===== config.mk =====
export PLATFORM = asap7
export DESIGN_NAME = hash_word_packer
export DESIGN_NICKNAME = d
export VERILOG_FILES = /design/src/rtl/hash_word_packer_pkg.sv /design/src/rtl/word_byte_mask.sv /design/src/rtl/hash_word_packer.sv
export SDC_FILE = /design/constraint.sdc
export NUM_CORES = 1
export LEC_CHECK = 0
export BUFFER_PORTS_ARGS = -buffer_cell BUFx2_ASAP7_75t_R
export CAP_MARGIN = 20
export CORE_MARGIN = 1
export CORE_UTILIZATION = 37
export CORNER = BC
export DETAILED_ROUTE_END_ITERATION = 7
export PLACE_DENSITY = 0.64
export SYNTH_ARGS = -nofsm -noshare
export SYNTH_HDL_FRONTEND = slang
export SYNTH_SLANG_ARGS = --single-unit
export TNS_END_PERCENT = 50

===== constraint.sdc =====
# times in ps, capacitances in fF
create_clock -name clk -period 2870 [get_ports clk]
set_input_delay 574 -clock clk [delete_from_list [all_inputs] [get_ports clk]]
set_output_delay 574 -clock clk [all_outputs]
set_load 3 [all_outputs]

===== src/rtl/hash_word_packer_pkg.sv =====
// Shared constants and state type for the Keccak rate-block word packer.
package hash_word_packer_pkg;

    localparam int unsigned RATE_BITS       = 576;
    localparam int unsigned RATE_BYTES      = 72;
    localparam int unsigned WORD_W          = 64;
    localparam int unsigned WORDS_PER_BLOCK = 9;
    localparam int unsigned BYTE_CNT_W      = 10;

    typedef enum logic [1:0] {
        FILL,
        SEND,
        SEND_EMPTY
    } state_e;

endpackage


===== src/rtl/word_byte_mask.sv =====
// Keeps the leading i_bytes bytes of a word (byte 0 in the MSBs); counts above 8 clamp to 8.
module word_byte_mask
    import hash_word_packer_pkg::*;
(
    input  logic [3:0]        i_bytes,
    output logic [3:0]        o_bytes,
    output logic [WORD_W-1:0] o_mask
);

    logic [3:0] w_bytes;

    always_comb begin
        w_bytes = (i_bytes > 4'd8) ? 4'd8 : i_bytes;
        o_mask  = '0;
        for (int i = 0; i < 8; i++) begin
            if (w_bytes > 4'(i)) begin
                o_mask[WORD_W-1-8*i -: 8] = 8'hFF;
            end
        end
    end

    assign o_bytes = w_bytes;

endmodule


===== src/rtl/hash_word_packer.sv =====
// Packs 64-bit message words into 576-bit rate blocks for the Keccak padder,
// flagging the final block with its valid byte count.
module hash_word_packer #(
    parameter int unsigned WORD_W     = 64,
    parameter int unsigned RATE_BYTES = 72
) (
    input  logic                    clk,
    input  logic                    reset,
    input  logic [WORD_W-1:0]       din,
    input  logic                    din_valid,
    input  logic                    din_last,
    input  logic [3:0]              din_bytes,
    output logic                    din_ready,
    output logic [RATE_BYTES*8-1:0] blk_out,
    output logic                    blk_valid,
    output logic                    blk_last,
    output logic [9:0]              blk_byte_num,
    input  logic                    buffer_full
);

    import hash_word_packer_pkg::*;

    localparam int unsigned          RATE_W       = RATE_BYTES * 8;
    localparam logic [9:0]           RATE_BYTES_C = 10'(RATE_BYTES);
    localparam logic [3:0]           LAST_SLOT    = 4'(WORDS_PER_BLOCK - 1);

    state_e              r_state, w_state_d;
    logic [3:0]          r_cnt, w_cnt_d;
    logic [RATE_W-1:0]   r_blk, w_blk_d;
    logic                r_valid, w_valid_d;
    logic                r_last, w_last_d;
    logic [9:0]          r_bn, w_bn_d;
    logic                r_pend, w_pend_d;

    logic [3:0]          w_bytes;
    logic [WORD_W-1:0]   w_mask;
    logic [WORD_W-1:0]   w_word;
    logic [9:0]          w_total;
    logic                w_accept;
    logic                w_xfer;

    word_byte_mask u_word_byte_mask (
        .i_bytes (din_bytes),
        .o_bytes (w_bytes),
        .o_mask  (w_mask)
    );

    assign w_word   = din_last ? (din & w_mask) : din;
    assign w_total  = {3'b000, r_cnt, 3'b000} + {6'b000000, w_bytes};
    assign w_accept = din_valid && (r_state == FILL);
    assign w_xfer   = r_valid && !buffer_full;

    always_comb begin
        w_state_d = r_state;
        w_cnt_d   = r_cnt;
        w_blk_d   = r_blk;
        w_valid_d = r_valid;
        w_last_d  = r_last;
        w_bn_d    = r_bn;
        w_pend_d  = r_pend;

        case (r_state)
            FILL: begin
                if (w_accept) begin
                    for (int i = 0; i < WORDS_PER_BLOCK; i++) begin
                        if (r_cnt == 4'(i)) begin
                            w_blk_d[RATE_W-1-WORD_W*i -: WORD_W] = w_word;
                        end
                    end
                    if (din_last) begin
                        w_state_d = SEND;
                        w_valid_d = 1'b1;
                        // An exactly full final block still needs a trailing empty last block.
                        if (w_total == RATE_BYTES_C) begin
                            w_last_d = 1'b0;
                            w_bn_d   = '0;
                            w_pend_d = 1'b1;
                        end else begin
                            w_last_d = 1'b1;
                            w_bn_d   = w_total;
                        end
                    end else if (r_cnt == LAST_SLOT) begin
                        w_state_d = SEND;
                        w_valid_d = 1'b1;
                        w_last_d  = 1'b0;
                        w_bn_d    = '0;
                    end else begin
                        w_cnt_d = r_cnt + 4'd1;
                    end
                end
            end
            SEND: begin
                if (w_xfer) begin
                    w_blk_d = '0;
                    w_cnt_d = '0;
                    if (r_pend) begin
                        w_state_d = SEND_EMPTY;
                        w_last_d  = 1'b1;
                        w_bn_d    = '0;
                        w_pend_d  = 1'b0;
                    end else begin
                        w_state_d = FILL;
                        w_valid_d = 1'b0;
                        w_last_d  = 1'b0;
                        w_bn_d    = '0;
                    end
                end
            end
            SEND_EMPTY: begin
                if (w_xfer) begin
                    w_state_d = FILL;
                    w_blk_d   = '0;
                    w_cnt_d   = '0;
                    w_valid_d = 1'b0;
                    w_last_d  = 1'b0;
                    w_bn_d    = '0;
                end
            end
            default: begin
                w_state_d = FILL;
            end
        endcase
    end

    always_ff @(posedge clk or posedge reset) begin
        if (reset) begin
            r_state <= FILL;
            r_cnt   <= '0;
            r_blk   <= '0;
            r_valid <= 1'b0;
            r_last  <= 1'b0;
            r_bn    <= '0;
            r_pend  <= 1'b0;
        end else begin
            r_state <= w_state_d;
            r_cnt   <= w_cnt_d;
            r_blk   <= w_blk_d;
            r_valid <= w_valid_d;
            r_last  <= w_last_d;
            r_bn    <= w_bn_d;
            r_pend  <= w_pend_d;
        end
    end

    assign din_ready    = (r_state == FILL);
    assign blk_out      = r_blk;
    assign blk_valid    = r_valid;
    assign blk_last     = r_last;
    assign blk_byte_num = r_bn;

endmodule


==> impl_results.md <==
- DRC errors left: 0
- VDD IR max: approximately 1.2 mV
- Area grow syn2layout: 19.1%
- First-pass GRT wire length: 18.8 mm
- Post-route ant nets: 0
- RSZ-0062 raised after global routing: false
- # Post-CTS Setup Buffers: 0
- Final setup violation count: 0
- Pwr/cell area: 3590 nW/µm²
- Num rows: between 100 and 150
- Crit. End Element: output pin
- Area leader, netlist: DFFASRHQNx1
- Place WS: 1979 ps
- FF+latch area: 225 µm²
- Leak Pwr: 214 nW
- Antenna cells: 0
- Largest stage delay, worst path: approximately 85 ps
- FMAX: 1.08 GHz
- Slew margin rel.: -8.43%
- Fin crit share: 32.3%
- Slowest cell on crit path: NAND2x2
- Multi-input logic area: 143 µm²
- Post-synthesis cell area: 418 µm²
- Via density: 7.82
- Layout Cells excl Fill: 4201
- FFs w/ async S/R, synth: 100%
- Crit path launch type: register
- Setup WS post-layout: 1944 ps
- Tot Pwr: 1.79 mW
- Die Ht: 35.6 µm
- Top cell type's share of synthesized area: 53.8%
- Cells after DPL: 4137
- Final Max Tran Viols: 53
- Ports: 662
- Yosys reg bits: 593
- Worst Path Required: 2296 ps
- Max-capacitance violation count: 0
- Num CTS Buffers: 34
- DRT iter0 DRCs: around 1000
- Setup Crit Path Kind: reg2out
- Crit path buffers/inverters: 2
- Post-synthesis sequential area ratio: 53.8%
- CTS tree: built
- Port Buffers: 659
- Syn Inst Count: 2806
- Share of cells above drive strength 1: 30.3%
- CTS Buffer Depth: 3
- Crit-path leading delay family: buffers and inverters
- Gpl congestion: approximately 0.57
- Synth warnings: 1
- TNS Setup: 0 ps
- Largest cells by area after synthesis: DFFASRHQNx1, AOI21x1, OA21x2
- Worst Clk Skew: 6.16 ps
- Status: complete, but fails checks
- TritonRoute pass-1 iters: 8
- Clock-pin slew on the worst setup and hold paths: 16 ps
- Vias: 32834
- Violated checks: max-slew violations
- Final min period: 926 ps
- Synth Area per Inst: approximately 0.15 µm²
- Hold Vio Cnt, Final: 0
- CTS H-tree lvls: 2
- Final nets: 3939
- Starting Density: 37.2%
- Cts hold-fix bufs: 0
- Core ar.: 1120 µm²
- Largest net degree at the start of global routing: 166
- Per-cell routed wire length: 3.21 µm
- Max Fanout on Critical Path: 58
- Grt total ovfl: 0
- CP arrival: ~350 ps
- Die W: around 36 µm
- Clk sinks: 593
- Skew-Pair Late Insertion Delay: 72 ps
- Cells along the critical path: NAND2x2 -> INVx3 -> BUFx2
- All-layer global routing usage: 12.3%
- Routed WL: 13.5 mm
- Vias in the first global route: 27346
- Fill count: 5793
- Die area: about 1300 µm²
- Slew @ Worst Pin: approximately 350 ps
- Min-Delay Path Class: reg2reg
- Most used flip-flop cell after synthesis: DFFASRHQNx1
- Dpl hpwl: about 9.3 mm
- Clock root cell: BUFx8
- Yosys cell types: 39
- Post-cts resize count: 0
## cell families after synthesis
group / after synthesis / share of synthesized area, %
DFF: 593 / 53.8
buffers and inverters: 888 / 12.0
xor gates and xnor gates: 3 / 0.115
other: 2 / 0.0209
AOI/OAI and AO/OA: 931 / 24.5
and+or+nand+nor: 389 / 9.56
## final cells by class
cell class	count	share of cell area [%]
clock inverters	8	0.243
multi-input cells	1323	28.7
repair buffers	688	10.5
clock buffers	52	2.73
flip-flops and latches	593	45.2
inverters	631	5.56
well taps	311	1.82
tie cells	595	5.23
## synthesized netlist by cell type (all sizes together), types with 2 or more instances
cell,count
INV,631
OR3,59
BUF,257
OA31,8
NOR2,7
OR4,7
AND2,6
DFFASRHQN,593
OR2,2
OAI21,35
AND4,103
AOI21,265
AO21,233
AND3,29
OA21,292
AO32,4
OR5,3
AO211,8
NAND2,46
OA211,18
AND5,125
XNOR2,2
AO221,64
AO22,2
## where the power goes
part / internal [mW] / switching [mW] / leakage, nW / total (mW)
sequential: 0.502 / 0.0758 / 67.7 / 0.578
clock: 0.135 / 0.116 / 14.1 / 0.251
combinational: 0.375 / 0.583 / 132 / 0.958
total: 1.01 / 0.775 / 214 / 1.79
## layout by cell type (no fill, tap or decap), types with 2 or more instances in the layout
cell,instances
AO221x1,64
AND5x1,125
AO22x1,2
AO21x2,82
NOR2x2,4
BUFx12,9
OA211x2,18
BUFx6f,6
TIELOx1,2
OA21x2,292
BUFx2,663
OR2x2,2
AO21x1,151
OA31x2,8
BUFx8,9
AND3x1,29
OR4x1,7
NOR2x1,3
XNOR2x2,2
OR3x1,59
AO32x1,4
AOI21x1,265
BUFx3,18
AND2x2,6
OR5x1,3
INVx4,2
INVx1,629
INVx3,4
NAND2x1,42
TIEHIx1,593
BUFx16f,35
AO211x2,8
AND4x1,103
DFFASRHQNx1,593
NAND2x2,4
OAI21x1,35
## metrics by stage
step / utilization, % / hold WS, ps / cell area, µm²
finish: 44.3 / 38.5 / 497
global route: 44.3 / 39.1 / 497
CTS: 44.2 / 38.4 / 496
detailed placement: 42.9 / 38.0 / 481
global placement: 42.8 / 37.9 / 481
floorplan: - / 36.9 / 444
## worst reg2reg max path, delay by kind of cell (launching register included)
| family | cells | stage delay, ps |
|---|---|---|
| compound gates | 2 | 101 |
| buf+inv | 4 | 194 |
| flops | 1 | 66 |
| simple gates | 2 | 181 |
## sequential cells by signal (all words and copies together) (netlist names)
name	flops
blk_byte_num	8
blk_last	1
blk_out	576
blk_valid	1
r_cnt	4
r_pend	1
r_state	2
## worst paths after layout
check | start | end | slack (ps) | cells after the start
max | r_state[0]$_DFFE_PP0P_ | din_ready | 1944 | 3
min | blk_out[454]$_DFFE_PP0P_ | blk_out[454]$_DFFE_PP0P_ | 38 | 1
max reg2reg | r_state[0]$_DFFE_PP0P_ | blk_out[480]$_DFFE_PP0P_ | 2320 | 8
min reg2reg | blk_out[454]$_DFFE_PP0P_ | blk_out[454]$_DFFE_PP0P_ | 38 | 1
max in group asynchronous | reset | blk_out[477]$_DFFE_PP0P_ | 2092 | 5
min in group asynchronous | reset | blk_out[575]$_DFFE_PP0P_ | 511 | 2
## layer usage
metal  vias up  wire length (µm)  GRT usage, %
M6           0                11             0
M7           -                 0             0
M5          10               438          2.31
M2       18577              4540          28.4
M4         420              2190          5.98
M3        2953              6320          23.9
M1       10874                 -             -
(Power assumes the default switching activity.)
